==> src/rtl/keypad_lock.sv <==
// keypad_lock: BCD code-entry lock with retry counter, lockout and buzzer pulse.
// A one-hot keypad scan code is edge-detected so each physical press acts once.
module keypad_lock #(
  parameter int unsigned         DIGITS      = 3,
  parameter logic [DIGITS*4-1:0] CODE        = 12'h246,
  parameter int unsigned         MAX_TRIES   = 6,
  parameter int unsigned         BUZZ_CYCLES = 150000000
) (
  input  logic                         clk,
  input  logic                         rst,
  input  logic [15:0]                  onehot,
  output logic [DIGITS*4-1:0]          display,
  output logic [$clog2(DIGITS+1)-1:0]  count,
  output logic [3:0]                   tries,
  output logic                         pass,
  output logic                         locked,
  output logic                         buzzer
);

  localparam int unsigned DW = DIGITS * 4;
  localparam int unsigned CW = $clog2(DIGITS + 1);
  localparam int unsigned BW = $clog2(BUZZ_CYCLES + 1);

  localparam logic [1:0] S_ENTRY  = 2'd0;
  localparam logic [1:0] S_PASS   = 2'd1;
  localparam logic [1:0] S_LOCKED = 2'd2;

  localparam logic [3:0] K_ENTER  = 4'd10;
  localparam logic [3:0] K_CLEAR  = 4'd11;
  localparam logic [3:0] K_MASTER = 4'd12;
  localparam logic [3:0] K_NONE   = 4'd15;

  localparam logic [DW-1:0] DISP_BLANK = {DIGITS{4'hF}};
  localparam logic [DW-1:0] DISP_OPEN  = {DIGITS{4'hA}};
  localparam logic [DW-1:0] DISP_LOCK  = {DIGITS{4'h0}};

  logic [15:0]   r_prev;
  logic          r_armed;
  logic [1:0]    r_state;
  logic [DW-1:0] r_display;
  logic [CW-1:0] r_count;
  logic [3:0]    r_tries;
  logic          r_pass;
  logic          r_locked;
  logic          r_buzzer;
  logic [BW-1:0] r_buzz_cnt;

  logic [3:0]    w_key;
  logic          w_press;
  logic          w_is_digit;
  logic [DW-1:0] w_shift;
  logic [3:0]    w_tries_inc;
  logic [1:0]    w_state_nxt;
  logic [DW-1:0] w_display_nxt;
  logic [CW-1:0] w_count_nxt;
  logic [3:0]    w_tries_nxt;
  logic          w_fail;
  logic          w_master;

  // Keypad matrix bit to key value; anything not exactly one mapped bit is K_NONE.
  function automatic logic [3:0] decode_key(input logic [15:0] code);
    case (code)
      16'h0008: decode_key = 4'd0;
      16'h0080: decode_key = 4'd1;
      16'h0040: decode_key = 4'd2;
      16'h0020: decode_key = 4'd3;
      16'h0800: decode_key = 4'd4;
      16'h0400: decode_key = 4'd5;
      16'h0200: decode_key = 4'd6;
      16'h8000: decode_key = 4'd7;
      16'h4000: decode_key = 4'd8;
      16'h2000: decode_key = 4'd9;
      16'h0001: decode_key = K_ENTER;
      16'h1000: decode_key = K_CLEAR;
      16'h0100: decode_key = K_MASTER;
      default:  decode_key = K_NONE;
    endcase
  endfunction

  // r_armed stays low after reset until an idle keypad is seen, so a key
  // held through reset release cannot count as a fresh press.
  assign w_key       = decode_key(onehot);
  assign w_press     = r_armed && (r_prev == 16'h0000) && (w_key != K_NONE);
  assign w_is_digit  = (w_key <= 4'd9);
  assign w_shift     = DW'({r_display, 4'h0}) | DW'(w_key);
  assign w_tries_inc = r_tries + 4'd1;

  always_comb begin
    w_state_nxt   = r_state;
    w_display_nxt = r_display;
    w_count_nxt   = r_count;
    w_tries_nxt   = r_tries;
    w_fail        = 1'b0;
    w_master      = 1'b0;
    if (w_press) begin
      if (w_key == K_MASTER) begin
        w_state_nxt   = S_ENTRY;
        w_display_nxt = DISP_BLANK;
        w_count_nxt   = '0;
        w_tries_nxt   = 4'd0;
        w_master      = 1'b1;
      end else begin
        case (r_state)
          S_ENTRY: begin
            if (w_is_digit) begin
              if (r_count < CW'(DIGITS)) begin
                w_display_nxt = w_shift;
                w_count_nxt   = r_count + CW'(1);
              end
            end else if (w_key == K_ENTER) begin
              if (r_count == CW'(DIGITS)) begin
                w_count_nxt = '0;
                if (r_display == CODE) begin
                  w_state_nxt   = S_PASS;
                  w_display_nxt = DISP_OPEN;
                end else begin
                  w_tries_nxt   = w_tries_inc;
                  w_display_nxt = DISP_BLANK;
                  w_fail        = 1'b1;
                  if (w_tries_inc == 4'(MAX_TRIES)) begin
                    w_state_nxt   = S_LOCKED;
                    w_display_nxt = DISP_LOCK;
                  end
                end
              end
            end else if (w_key == K_CLEAR) begin
              w_display_nxt = DISP_BLANK;
              w_count_nxt   = '0;
            end
          end
          S_PASS: begin
            if (w_key == K_CLEAR) begin
              w_state_nxt   = S_ENTRY;
              w_display_nxt = DISP_BLANK;
              w_count_nxt   = '0;
            end
          end
          S_LOCKED: begin
            w_state_nxt = S_LOCKED;
          end
          default: begin
            w_state_nxt   = S_ENTRY;
            w_display_nxt = DISP_BLANK;
            w_count_nxt   = '0;
          end
        endcase
      end
    end
  end

  always_ff @(posedge clk or posedge rst) begin
    if (rst) begin
      r_prev    <= 16'h0000;
      r_armed   <= 1'b0;
      r_state   <= S_ENTRY;
      r_display <= DISP_BLANK;
      r_count   <= '0;
      r_tries   <= 4'd0;
      r_pass    <= 1'b0;
      r_locked  <= 1'b0;
    end else begin
      r_prev    <= onehot;
      r_armed   <= r_armed | (onehot == 16'h0000);
      r_state   <= w_state_nxt;
      r_display <= w_display_nxt;
      r_count   <= w_count_nxt;
      r_tries   <= w_tries_nxt;
      r_pass    <= (w_state_nxt == S_PASS);
      r_locked  <= (w_state_nxt == S_LOCKED);
    end
  end

  // Buzzer pulse: counter holds the cycles left after the current one; saturates at zero.
  always_ff @(posedge clk or posedge rst) begin
    if (rst) begin
      r_buzzer   <= 1'b0;
      r_buzz_cnt <= '0;
    end else if (w_master) begin
      r_buzzer   <= 1'b0;
      r_buzz_cnt <= '0;
    end else if (w_fail) begin
      r_buzzer   <= 1'b1;
      r_buzz_cnt <= BW'(BUZZ_CYCLES - 1);
    end else if (r_buzzer) begin
      if (r_buzz_cnt == '0) begin
        r_buzzer <= 1'b0;
      end else begin
        r_buzz_cnt <= r_buzz_cnt - BW'(1);
      end
    end
  end

  assign display = r_display;
  assign count   = r_count;
  assign tries   = r_tries;
  assign pass    = r_pass;
  assign locked  = r_locked;
  assign buzzer  = r_buzzer;

endmodule
==> config.mk <==
export PLATFORM = ihp-sg13g2
export DESIGN_NAME = keypad_lock
export DESIGN_NICKNAME = d
export VERILOG_FILES = /design/src/rtl/keypad_lock.sv
export SDC_FILE = /design/constraint.sdc
export NUM_CORES = 1
export LEC_CHECK = 0
export BUFFER_PORTS_ARGS = -buffer_cell sg13g2_buf_2
export CORE_AREA = 22 22 134 137
export DETAILED_ROUTE_END_ITERATION = 7
export DIE_AREA = 0 0 156 159
export GPL_TIMING_DRIVEN = 0
export PLACE_DENSITY = 0.87
export SLEW_MARGIN = 0
export SYNTH_ARGS = -nofsm -noshare
export SYNTH_HDL_FRONTEND = slang
export SYNTH_SLANG_ARGS = --single-unit
==> constraint.sdc <==
create_clock -name clk -period 2 [get_ports clk]
set_input_delay 0.4 -clock clk [delete_from_list [all_inputs] [get_ports clk]]
set_output_delay 0.4 -clock clk [all_outputs]
set_load 0.01 [all_outputs]
=== After elaboration in Yosys (flattened, before gate mapping) ===
Cells that the tools add are included.
Widths: inputs -> output; s select.

* Bits in registers: 68
* Input port bits: 18
* Output and inout port bits: 21
* Word-level logic and storage cells: 109

* Add/subtract/negate cells: 3
* $lt $le $gt $ge: 2
* Equal/unequal tests: 30
* Mux-type cells: 49
* Bitwise gates (word level): 2
* Reduce and logical (&&, ||, !) cells: 13

{| class="wikitable"
|+ Operators by type and width
! cell !! count
|-
| $mux 28 || 4
|-
| $mux 12 || 8
|-
| $pmux 4 s13 || 1
|-
| $pmux 12 s3 || 1
|-
| $logic_not 16->1 || 2
|-
| $logic_not 28->1 || 1
|-
| $mux 2 || 14
|-
| $sub 28x1->28 const B || 1
|-
| $mux 4 || 6
|-
| $eq 16x1->1 const B || 1
|-
| $eq 16x10->1 const B || 1
|-
| $eq 16x11->1 const B || 1
|-
| $eq 16x12->1 const B || 1
|-
| $eq 16x13->1 const B || 1
|-
| $eq 16x14->1 const B || 1
|-
| $eq 16x15->1 const B || 1
|-
| $eq 16x16->1 const B || 1
|-
| $eq 16x4->1 const B || 1
|-
| $eq 16x6->1 const B || 1
|-
| $eq 16x7->1 const B || 1
|-
| $eq 16x8->1 const B || 1
|-
| $eq 16x9->1 const B || 1
|-
| $mux 1 || 13
|-
| $eq 12x10->1 const B || 1
|-
| 23 further kinds || 34
|}

=== Logic depth before layout (Yosys ltp) ===
Gate-level depths: netlist (run 1).

* Depth in word-level cells: 11
* Mapped depth: 12
* Depth with buffers taken out: 8

=== Worst setup path after synthesis (run 1) ===
OpenSTA, ideal clock, no wires.

* Kind: input-to-reg
* From: in onehot[3]
* To: reg r_display[4], in the netlist display[4]
* Setup time: 0.117 ns
* Data arrival time: 1.705 ns
* Data required time: 1.883 ns
* Path slack: 0.178 ns
* Stages on the path: 11
* Path buffers: 3
* Path through: buf_8 -> or4_1 -> buf_8 -> nor2_2 -> and4_1 -> buf_8 -> o21ai_1 -> a22oi_1 -> nand3_1 -> a221oi_1 -> a21o_1

* Word-level cells in the longest chain between the ends: 8
* Elaborated cells between the ends (all ways): 29
* Those cells by class: order compare (1); eq/ne (20); mux (6); reduce/logical (2)

{| class="wikitable"
|+ RTL lines
! what !! line !! RTL
|-
| start, declared || 11 || <nowiki>input logic [15:0] onehot,</nowiki>
|-
| $eq 16x9->1, or another cell as far along || 62 || <nowiki>case (code)</nowiki>
|-
| $pmux 4 s13 (*) || 62 ||
|-
| $eq 4x4->1 || 126, 132 ||
|-
| $mux 12 || -- ||
|-
| $mux 12 || 110 || <nowiki>end else if (w_key == K_ENTER) begin</nowiki>
|-
| $mux 12 || 105 || <nowiki>if (w_is_digit) begin</nowiki>
|-
| $pmux 12 s3 || 103 || <nowiki>case (r_state)</nowiki>
|-
| $mux 12 || 96 || <nowiki>if (w_key == K_MASTER) begin</nowiki>
|-
| end signal, assigned || 165 || <nowiki>r_display <= w_display_nxt;</nowiki>
|-
| end, declared || 40 || <nowiki>logic [DW-1:0] r_display;</nowiki>
|}

Every way passes the cells marked *; elsewhere a longest branch is shown, timed or not.
A chain may end at the register's enable or synchronous reset.

=== Final worst setup path (run 1) ===
* From: in onehot[0]
* To: reg r_buzz_cnt[23]

* Word-level cells in the longest chain between the ends: 10
* Elaborated cells between the ends (all ways): 31
* Those cells by class: order compare (1); eq/ne (17); mux (10); reduce/logical (3)

{| class="wikitable"
|+ RTL lines
! what !! line !! RTL
|-
| $eq 16x9->1, or another cell as far along || 62 ||
|-
| $pmux 4 s13 (*) || 62 ||
|-
| parallel branches: the longest is 8 deep, another holds $le 4x4->1 || -- ||
|-
| end signal, assigned || 183 || <nowiki>r_buzz_cnt <= BW'(BUZZ_CYCLES - 1);</nowiki>
|-
| end signal, assigned || 188 || <nowiki>r_buzz_cnt <= r_buzz_cnt - BW'(1);</nowiki>
|-
| end, declared || 46 || <nowiki>logic [BW-1:0] r_buzz_cnt;</nowiki>
|}

Every way passes the cells marked *.

==> results of run 1 <==
-- how the worst max path moves through the flow --
stage	from	endpoint	slack (ns)	depth (start not counted)
CTS	onehot[9]	display[10]	0.02	16
finish	onehot[0]	r_buzz_cnt[23]	0.09	15
global placement	rst	display[10]	-0.23	2
floorplan	onehot[3]	display[4]	0.18	11
global route	onehot[9]	display[10]	0.005	16
detailed placement	onehot[9]	r_buzz_cnt[16]	-0.54	16
-- worst max-delay path: stages --
cell and delay, ns:
buf_2 0.07, buf_8 0.07, buf_1 0.15, or4_1 0.22
buf_8 0.09, nor2_2 0.12, buf_1 0.10, nand4_1 0.12
buf_4 0.13, nor2_1 0.05, buf_1 0.09, buf_1 0.17
buf_1 0.15, buf_2 0.14, a21oi_1 0.06
-- synthesized netlist by cell type (all sizes together) --
master / number / area share, %
and4: 3 / 0.59
nor2b: 6 / 0.74
nor3: 23 / 2.9
and2: 16 / 2.0
and3: 4 / 0.69
nand3: 12 / 1.5
a21oi: 43 / 5.4
xor2: 14 / 2.8
a22oi: 8 / 1.2
or3: 2 / 0.35
nand3b: 2 / 0.35
xnor2: 14 / 2.8
a21o: 10 / 1.7
o21ai: 32 / 4.0
dfrbpq: 68 / 45
nand2: 40 / 4.0
buf: 34 / 5.8
nor2: 42 / 4.3
nand2b: 9 / 1.1
mux2: 3 / 0.74
a221oi: 3 / 0.59
nor4: 21 / 3.4
or2: 8 / 0.99
inv: 26 / 1.9
or4: 7 / 1.4
nand4: 22 / 3.3
-- placed cells by master, fill, tap and decap left out --
cell type,Yosys,final
inv_1,26,38
nand2_2,1,2
nand2b_1,9,9
nor2b_1,6,6
buf_1,12,40
nor2_1,40,40
o21ai_1,32,32
buf_4,10,12
dfrbpq_1,68,68
mux2_1,3,3
a21oi_1,42,42
nor3_2,1,1
and3_1,4,4
buf_2,6,50
a221oi_1,3,3
xor2_1,14,14
a21o_1,10,10
nand4_1,22,22
or4_1,7,7
nor4_1,19,17
or2_1,8,8
a22oi_1,8,8
nor4_2,2,4
nor3_1,22,22
nand3_1,12,12
nand3b_1,2,2
nand2_1,39,38
buf_8,6,23
and4_1,3,3
a21oi_2,1,1
xnor2_1,14,14
nor2_2,2,2
and2_1,16,16
or3_1,2,2
-- power breakdown --
group	internal, µW	switching (µW)
Combinational	73.8	84.9
Sequential	1820	30.8
Clock	620	384
Total	2510	500
-- kinds of logic after synthesis --
logic type      synth area share [%]
simple gates                    27.6
compound gates                  12.9
flops                           45.5
buf+inv                         7.78
xor+xnor                        5.55
mux                            0.743
-- layout make-up --
cell class	instances	area [µm²]	area share [%]
Sequential cell	68	3330	39.4
Multi-Input combinational cell	344	3450	40.8
Buffer	34	428	5.07
Clock buffer	17	392	4.64
Inverter	26	142	1.67
Clock inverter	12	65.3	0.773
Timing Repair Buffer	74	640	7.58
-- timing repair --
action                     in CTS  in global routing
setup buffers                   1                 10
pin swaps                       2                  6
hold endpoints to repair        0                  0
setup endpoints to repair      22                 32
gates resized for setup         4                  7
-- metrics by stage --
step           total power [µW]  worst slack [ns]  utilization [%]  setup TNS (ns)  instance area (µm²)
6_report                   3010            0.0914             66.6               0                 8450
5_1_grt                    3110           0.00505             66.6               0                 8450
4_1_cts                    3030            0.0185             65.7               0                 8330
3_5_place_dp               2020            -0.544             61.9          -16.68                 7850
3_3_place_gp               2000            -0.233             60.5          -15.32                 7670
2_1_floorplan              1970             0.178                -               0                 7330
-- per-layer routing --
layer / vias to the layer above / wire length (µm) / global-route usage (%)
Metal2: 1767 / 8170 / 22.1
Metal5: - / 17 / 0
Metal4: 2 / 810 / 0.200
Metal3: 172 / 5500 / 11.0
Metal1: 1904 / - / -
-- registers in the layout (all words and copies together) (netlist names) --
name / count
r_prev: 16
pass: 1
r_armed: 1
locked: 1
tries: 4
count: 2
display: 12
buzzer: 1
r_buzz_cnt: 28
r_state: 2
==> results.cfg, run 1 <==
[placement]
dp_hpwl_um = 11000
place_inst = 535
gp_congestion = 0.497
portBuffers = 38

[floorplanning]
num_tap_cells = 0
die_y_um = 159
initial_core_util_pct = 57.8
die_x_um = 156
coreArea_mm2 = 0.0127
rows = 30
io_pins = 39
dieArea_mm2 = 0.0248

[drt]
drtIter0Drc = 337
vias_per_cell = 6.69
ant_nets = 0
vias = 3845
drt-wirelength-per-cell_um = 25.2
totalWireLength_um = 14500
firstDrtPassIters = 5
drc = 0

[hold_path]
hold_end = r_prev[13]
hold_start = onehot[13]
hold_path_class = input pin to flip-flop
min_path_cells = 1

[cts]
h-tree-depth = 4
clk_path_buf_depth = 2
tritoncts = built
postCtsHoldBufs = 0
cts_sinks = 68
cts_inserted_buffers = 17
clk_latency_ns = 0.33
cts_root_buf = buf_4
path_clk_slew_ns = 0.03

[critical_path]
start_kind = input pin
ff2ff_setup_slack_ns = 0.21
end_kind = flip-flop
regToRegEndpoint = r_buzz_cnt[4]
rr_worst_depth = 8
required_ns = 2.20
crit_type = input pin to flip-flop
worstPathArrival_ns = 2.11
crit_fanout = 8
r2r_start = display[3]

[grt]
grtUsageTotal_pct = 8.02
grt.overflow.total = 0
grt_pass1_wl_um = 22900
antenna_found_initial = 0
grt_pass1_vias = 3684
grt_max_degree = 17

[yosys]
synth_cell_types = 34
yosysWarnings = 1
ys_ff_latch = 68
netlist_area_mm2 = 0.00733
avgSynthCellArea_um2 = 15.5
syn-num-nets = 490
yosysSeqAreaShare_pct = 45.5
syn_inst = 472

[cells_and_area]
antenna_cells_inserted = 0
n_fill_cell = 617
drive_above_1_share_pct = 16.5
syn2layout_area_growth_pct = 15.3
nets = 583
layoutNonFillerInstCount = 575

[outcome]
violations = fanout limit
status = complete, but fails checks

[timing]
rsz0062_at_grt = no
slew_violations = 0
final.setup_skew_ns = 0.00504
layout_min_cycle_time_ns = 1.91
slew-limit-headroom_pct = 81.7
fin_hold_ws_ns = 0.158
finalSetupViolations = 0
drv_fanout = 1
fin_crit_sh_pct = 95.4
worst_pin_slew_ns = 0.459
final_hold_viol_count = 0
clock.fmax_mhz = 524

[job]
max_cap_viol_count = 0

[power]
power_density_mw_per_mm2 = 357
power_leakage_uw = 0.318
max-vdd-ir-drop_uv = 5530
Power figures use the tool's default switching activity.
==> inputs of run 2 (changes only) <==
--- a/config.mk
+++ b/config.mk
@@ -7,6 +7,7 @@
 export LEC_CHECK = 0
 export BUFFER_PORTS_ARGS = -buffer_cell sg13g2_buf_2
 export CORE_AREA = 22 22 134 137
+export CTS_BUF_LIST = sg13g2_buf_4
 export DETAILED_ROUTE_END_ITERATION = 7
 export DIE_AREA = 0 0 156 159
 export GPL_TIMING_DRIVEN = 0
==> results.cfg, run 2 (synthesis results as in run 1) <==
[grt]
grt_pass1_wl_um = 22700
grtUsageTotal_pct = 7.94
grt_pass1_vias = 3637
grt_max_degree = 17
grt.overflow.total = 0
antenna_found_initial = 0

[floorplanning]
die_x_um = 156
initial_core_util_pct = 57.8
num_tap_cells = 0
die_y_um = 159
io_pins = 39
coreArea_mm2 = 0.0127
rows = 30
dieArea_mm2 = 0.0248

[timing]
layout_min_cycle_time_ns = 1.92
fin_crit_sh_pct = 96.0
clock.fmax_mhz = 521
final_hold_viol_count = 0
worst_pin_slew_ns = 0.460
slew_violations = 0
fin_hold_ws_ns = 0.208
drv_fanout = 1
final.setup_skew_ns = 0.00584
slew-limit-headroom_pct = 81.7
finalSetupViolations = 0

[critical_path]
slowest_delay_ns = 0.21
regToRegEndpoint = r_buzz_cnt[9]
start_kind = input pin
ff2ff_setup_slack_ns = 0.19
required_ns = 2.17
end_kind = flip-flop
worstPathArrival_ns = 2.08
crit_path_top_delay_cell = and4_1
crit_type = input pin to flip-flop
critical_path.cell_chain = buf_2, buf_8, or4_1, buf_8, buf_2, nor2_2, and4_1, buf_8, o21ai_1, a22oi_1, nand3_1, a221oi_1, a21o_1
crit_fanout = 8
rr_worst_depth = 9
cpMostUsedCell = buf_8
r2r_start = display[3]

[cells_and_area]
n_fill_cell = 617
antenna_cells_inserted = 0
syn2layout_area_growth_pct = 13.5
final_common_cell = dfrbpq_1
final_cell_mix = 68 x dfrbpq_1, 52 x buf_2, 42 x a21oi_1, 40 x nor2_1, 38 x inv_1
regMostFlops = r_buzz_cnt
largest_reg_flops = 28
utilization_pct = 65.6
layoutNonFillerInstCount = 575
nets = 583
drive_above_1_share_pct = 17.2

[hold_path]
hold_start = onehot[13]
hold_end = r_prev[13]
hold_path_class = input pin to flip-flop
min_path_cells = 1

[drt]
ant_nets = 0
drtIter0Drc = 397
totalWireLength_um = 14500
vias = 3830
vias_per_cell = 6.66
firstDrtPassIters = 4
drc = 0
drt-wirelength-per-cell_um = 25.2

[cts]
path_clk_slew_ns = 0.04
cts_inserted_buffers = 17
h-tree-depth = 4
tritoncts = built
cts_sinks = 68
clk_path_buf_depth = 2
cts_root_buf = buf_4
clk_latency_ns = 0.28

[job]
max_cap_viol_count = 0

[placement]
place_inst = 535
dp_hpwl_um = 11000
gp_congestion = 0.497
portBuffers = 38

[outcome]
status = complete, but fails checks
violations = fanout limit

[power]
power_density_mw_per_mm2 = 320
power_leakage_uw = 0.323
max-vdd-ir-drop_uv = 3950
[run 2: area by class of cell]
class                           instances  area [µm²]  area share [%]
Timing Repair Buffer                   74         651            7.83
Multi-Input combinational cell        344        3450            41.5
Clock inverter                         12        65.3           0.785
Sequential cell                        68        3330            40.0
Clock buffer                           17         247            2.97
Buffer                                 34         428            5.15
Inverter                               26         142            1.70
[run 2: worst max-delay path, delay by kind of cell]
family,cells,cell delay [ns]
simple gates,4,0.71
compound gates,4,0.52
buf+inv,5,0.45
[run 2: how the worst max path moves through the flow]
| stage | from | to | slack [ns] | cells past startpoint |
|---|---|---|---|---|
| after floorplan | onehot[3] | display[4] | 0.18 | 11 |
| after global placement | rst | display[10] | -0.23 | 2 |
| after detailed placement | onehot[9] | r_buzz_cnt[16] | -0.54 | 16 |
| after CTS | onehot[13] | display[10] | 0.01 | 15 |
| after global routing | onehot[9] | display[2] | -0.006 | 14 |
| final | onehot[3] | display[2] | 0.08 | 13 |
[run 2: power breakdown]
group | switching [µW] | internal [µW] | total, µW
clock network | 330 | 327 | 657
registers | 30.8 | 1820 | 1850
logic | 85.3 | 74.9 | 160
[run 2: timing repair]
action | 4_1_cts | 5_1_grt
endpoints found under the setup margin | 28 | 38
pin swaps | 2 | 7
resized for setup | 5 | 11
setup buffers | 1 | 10
hold buffers | 0 | 0
[run 2: layer usage]
layer / global-route usage, % / wire length, µm
Metal2: 22.3 / 8090
Metal3: 10.7 / 5440
Metal4: 0.0909 / 893
Metal5: 0 / 47
[run 2: stage by stage]
stage / total power, µW / TNS (ns) / setup WS [ns] / area [µm²]
after floorplan: 1970 / 0 / 0.178 / 7330
after global placement: 2000 / -15.32 / -0.233 / 7670
final: 2660 / 0 / 0.0810 / 8320
after CTS: 2670 / 0 / 0.0141 / 8190
after detailed placement: 2020 / -16.68 / -0.544 / 7850
after global routing: 2750 / -0.00692 / -0.00615 / 8320
==> inputs of run 3 (changes only) <==
--- a/config.mk
+++ b/config.mk
@@ -5,11 +5,12 @@
 export SDC_FILE = /design/constraint.sdc
 export NUM_CORES = 1
 export LEC_CHECK = 0
+export ABC_AREA = 1
 export BUFFER_PORTS_ARGS = -buffer_cell sg13g2_buf_2
-export CORE_AREA = 22 22 134 137
+export CORE_AREA = 22 22 137 140
 export CTS_BUF_LIST = sg13g2_buf_4
 export DETAILED_ROUTE_END_ITERATION = 7
-export DIE_AREA = 0 0 156 159
+export DIE_AREA = 0 0 159 162
 export GPL_TIMING_DRIVEN = 0
 export PLACE_DENSITY = 0.87
 export SLEW_MARGIN = 0
==> results.cfg, run 3 <==
[critical_path]
ff2ff_setup_slack_ns = 0.08
regToRegEndpoint = r_buzz_cnt[16]
end_kind = flip-flop
crit_type = input pin to flip-flop
r2r_start = r_buzz_cnt[0]
worstPathArrival_ns = 2.13
start_kind = input pin
required_ns = 2.17
rr_worst_depth = 15
crit_fanout = 8

[cts]
h-tree-depth = 4
path_clk_slew_ns = 0.04
clk_path_buf_depth = 2
cts_root_buf = buf_4
tritoncts = built
cts_inserted_buffers = 17
clk_latency_ns = 0.29
postCtsHoldBufs = 0
cts_sinks = 68

[power]
max-vdd-ir-drop_uv = 3490
netSwitchingFraction_pct = 15.4
clock_power_share_pct = 26.4
combPwrFrac_pct = 2.7
p_total_uw = 2530
pwr-share-seq_pct = 70.9
power_density_mw_per_mm2 = 271
internal_power_uw = 2140
power_leakage_uw = 0.318
switchingPower_uw = 389

[drt]
drc = 0
vias = 4673
metal2Wirelength_um = 8940
ant_nets = 0
totalWireLength_um = 17200
metal3_length_um = 6570
firstDrtPassIters = 5
wl_metal4_um = 1660
drtIter0Drc = 361
drt-wirelength-per-cell_um = 22.9
vias_per_cell = 6.21

[grt]
antenna_found_initial = 0
grt_use_metal2_pct = 24.3
grt.overflow.total = 0
grt_pass1_vias = 4231
grt_pass1_wl_um = 26600
grt_busiest_layer = Metal2
grtUsageTotal_pct = 8.78
grt_use_metal3_pct = 12.1
grt_max_degree = 17
global_route.usage.metal4_pct = 0.394

[cells_and_area]
antenna_cells_inserted = 0
largest_reg_flops = 28
drive_above_1_share_pct = 18.0
final_common_cell = nand2_1
final_cell_mix = 144 x nand2_1, 85 x inv_1, 71 x buf_1, 65 x dfrbpq_1, 61 x o21ai_1
layoutNonFillerInstCount = 752
syn2layout_area_growth_pct = 19.4
utilization_pct = 69.3
nets = 760
regMostFlops = r_buzz_cnt
n_fill_cell = 648
final_cell_area_mm2 = 0.00931

[placement]
place_inst = 673
portBuffers = 38
preCtsSetupSlack_ns = -0.801
gp_congestion = 0.525
dp_hpwl_um = 12300
placed_area_mm2 = 0.00835

[yosys]
syn-num-nets = 624
netlist_area_mm2 = 0.00780
yosysSeqAreaShare_pct = 42.7
syn_inst = 606
yosysWarnings = 1
ys_ff_latch = 68
synth_area_leaders = dfrbpq_1 43%, nand2_1 14%, o21ai_1 7.1%
synth_top_area_cell = dfrbpq_1
synthFlopType = dfrbpq_1
synth_top_area_share_pct = 42.7
synth_cell_types = 31
yosysMostFrequentCell = nand2_1
ys_top_cells_by_count = 152 x nand2_1, 75 x inv_1, 68 x dfrbpq_1, 61 x o21ai_1, 48 x nor2_1
avgSynthCellArea_um2 = 12.9

[timing]
setup_ws_ns = 0.0449
slew-limit-headroom_pct = 90.0
layout_min_cycle_time_ns = 1.96
final_hold_viol_count = 0
slew_violations = 0
fin_crit_sh_pct = 97.8
clock.fmax_mhz = 511
drv_fanout = 1
final.setup_skew_ns = 0.00704
finalSetupViolations = 0
worst_pin_slew_ns = 0.251
rsz0062_at_grt = yes

[floorplanning]
die_x_um = 159
initial_core_util_pct = 58.0
dieArea_mm2 = 0.0258
io_pins = 39
coreArea_mm2 = 0.0134
rows = 31
die_y_um = 162
num_tap_cells = 0

[hold_path]
min_path_cells = 1
hold_end = r_prev[3]
hold_path_class = input pin to flip-flop
hold_start = onehot[3]

[outcome]
status = complete, but fails checks
violations = fanout limit

[job]
max_cap_viol_count = 0
[run 3: changes by cell type in the layout (fill, tap and decap cells not counted), moves of 14 or more]
cell,before,now
nand2_1,37,144
buf_1,37,71
nand4_1,22,8
o21ai_1,32,61
nand3_1,12,41
inv_1,38,85
nand2_2,3,25
[run 3: worst max-delay path by stage]
| stage | end | depth (start not counted) | from |
|---|---|---|---|
| floorplan | r_buzz_cnt[0] | 17 | onehot[2] |
| global placement | r_buzz_cnt[0] | 18 | onehot[2] |
| detailed placement | r_buzz_cnt[0] | 21 | onehot[2] |
| finish | display[2] | 21 | onehot[4] |
| global route | r_buzz_cnt[0] | 15 | r_buzz_cnt[0] |
| CTS | r_buzz_cnt[3] | 17 | r_buzz_cnt[2] |
[run 3: power by group through the flow]
stage	Sequential [µW]	Clock, µW	Combinational (µW)
floorplan	1810	0	29.7
global placement	1820	0	52.7
detailed placement	1810	0	62.4
CTS	1790	680	65.5
global route	1790	740	74.4
finish	1790	668	67.8
[run 3: area by class of cell]
class	instances	area (µm²)	share of cell area (%)
Timing Repair Buffer	117	1080	11.6
Multi-Input combinational cell	443	3910	42.0
Buffer	18	236	2.53
Clock buffer	17	247	2.65
Inverter	77	441	4.74
Clock inverter	12	65.3	0.702
Sequential cell	68	3340	35.8
[run 3: timing repair]
action                     CTS  global route
pin swaps                   12            19
gates resized for setup     29            29
setup buffers               23            27
setup endpoints to repair   46            46
[run 3: layer usage]
metal   share of wire (%)  up-vias
Metal5               0.41        -
Metal4                9.6       10
Metal3                 38      312
Metal2                 52     2056
Metal1                  -     2295
[run 3: cells by family after synthesis]
family	after synthesis	synth area share [%]
compound gates	94	11.0
flops	68	42.7
buf+inv	95	8.24
simple gates	341	36.5
xor+xnor	8	1.49
[run 3: stage by stage]
| stage | TNS [ns] | hold slack, ns |
|---|---|---|
| 3_3_place_gp | -33.41 | 0.279 |
| 6_report | 0 | 0.213 |
| 3_5_place_dp | -30.40 | 0.292 |
| 5_1_grt | -1.48 | 0.178 |
| 4_1_cts | 0 | 0.196 |
| 2_1_floorplan | 0 | 0.268 |
[run 3: worst max-delay path, cell delays in order]
cell	delay, ns
buf_2	0.08
nor2_1	0.07
nand3_1	0.10
nor2_1	0.08
buf_2	0.09
buf_4	0.12
nand2b_2	0.07
buf_1	0.09
nor2_2	0.08
nor2_2	0.06
nand2_1	0.04
nor2_1	0.03
nand3_1	0.08
nand3_1	0.13
buf_2	0.12
buf_4	0.10
nor2b_2	0.14
nand2_2	0.07
nand2_1	0.05
nand3_1	0.07
nand2_1	0.04
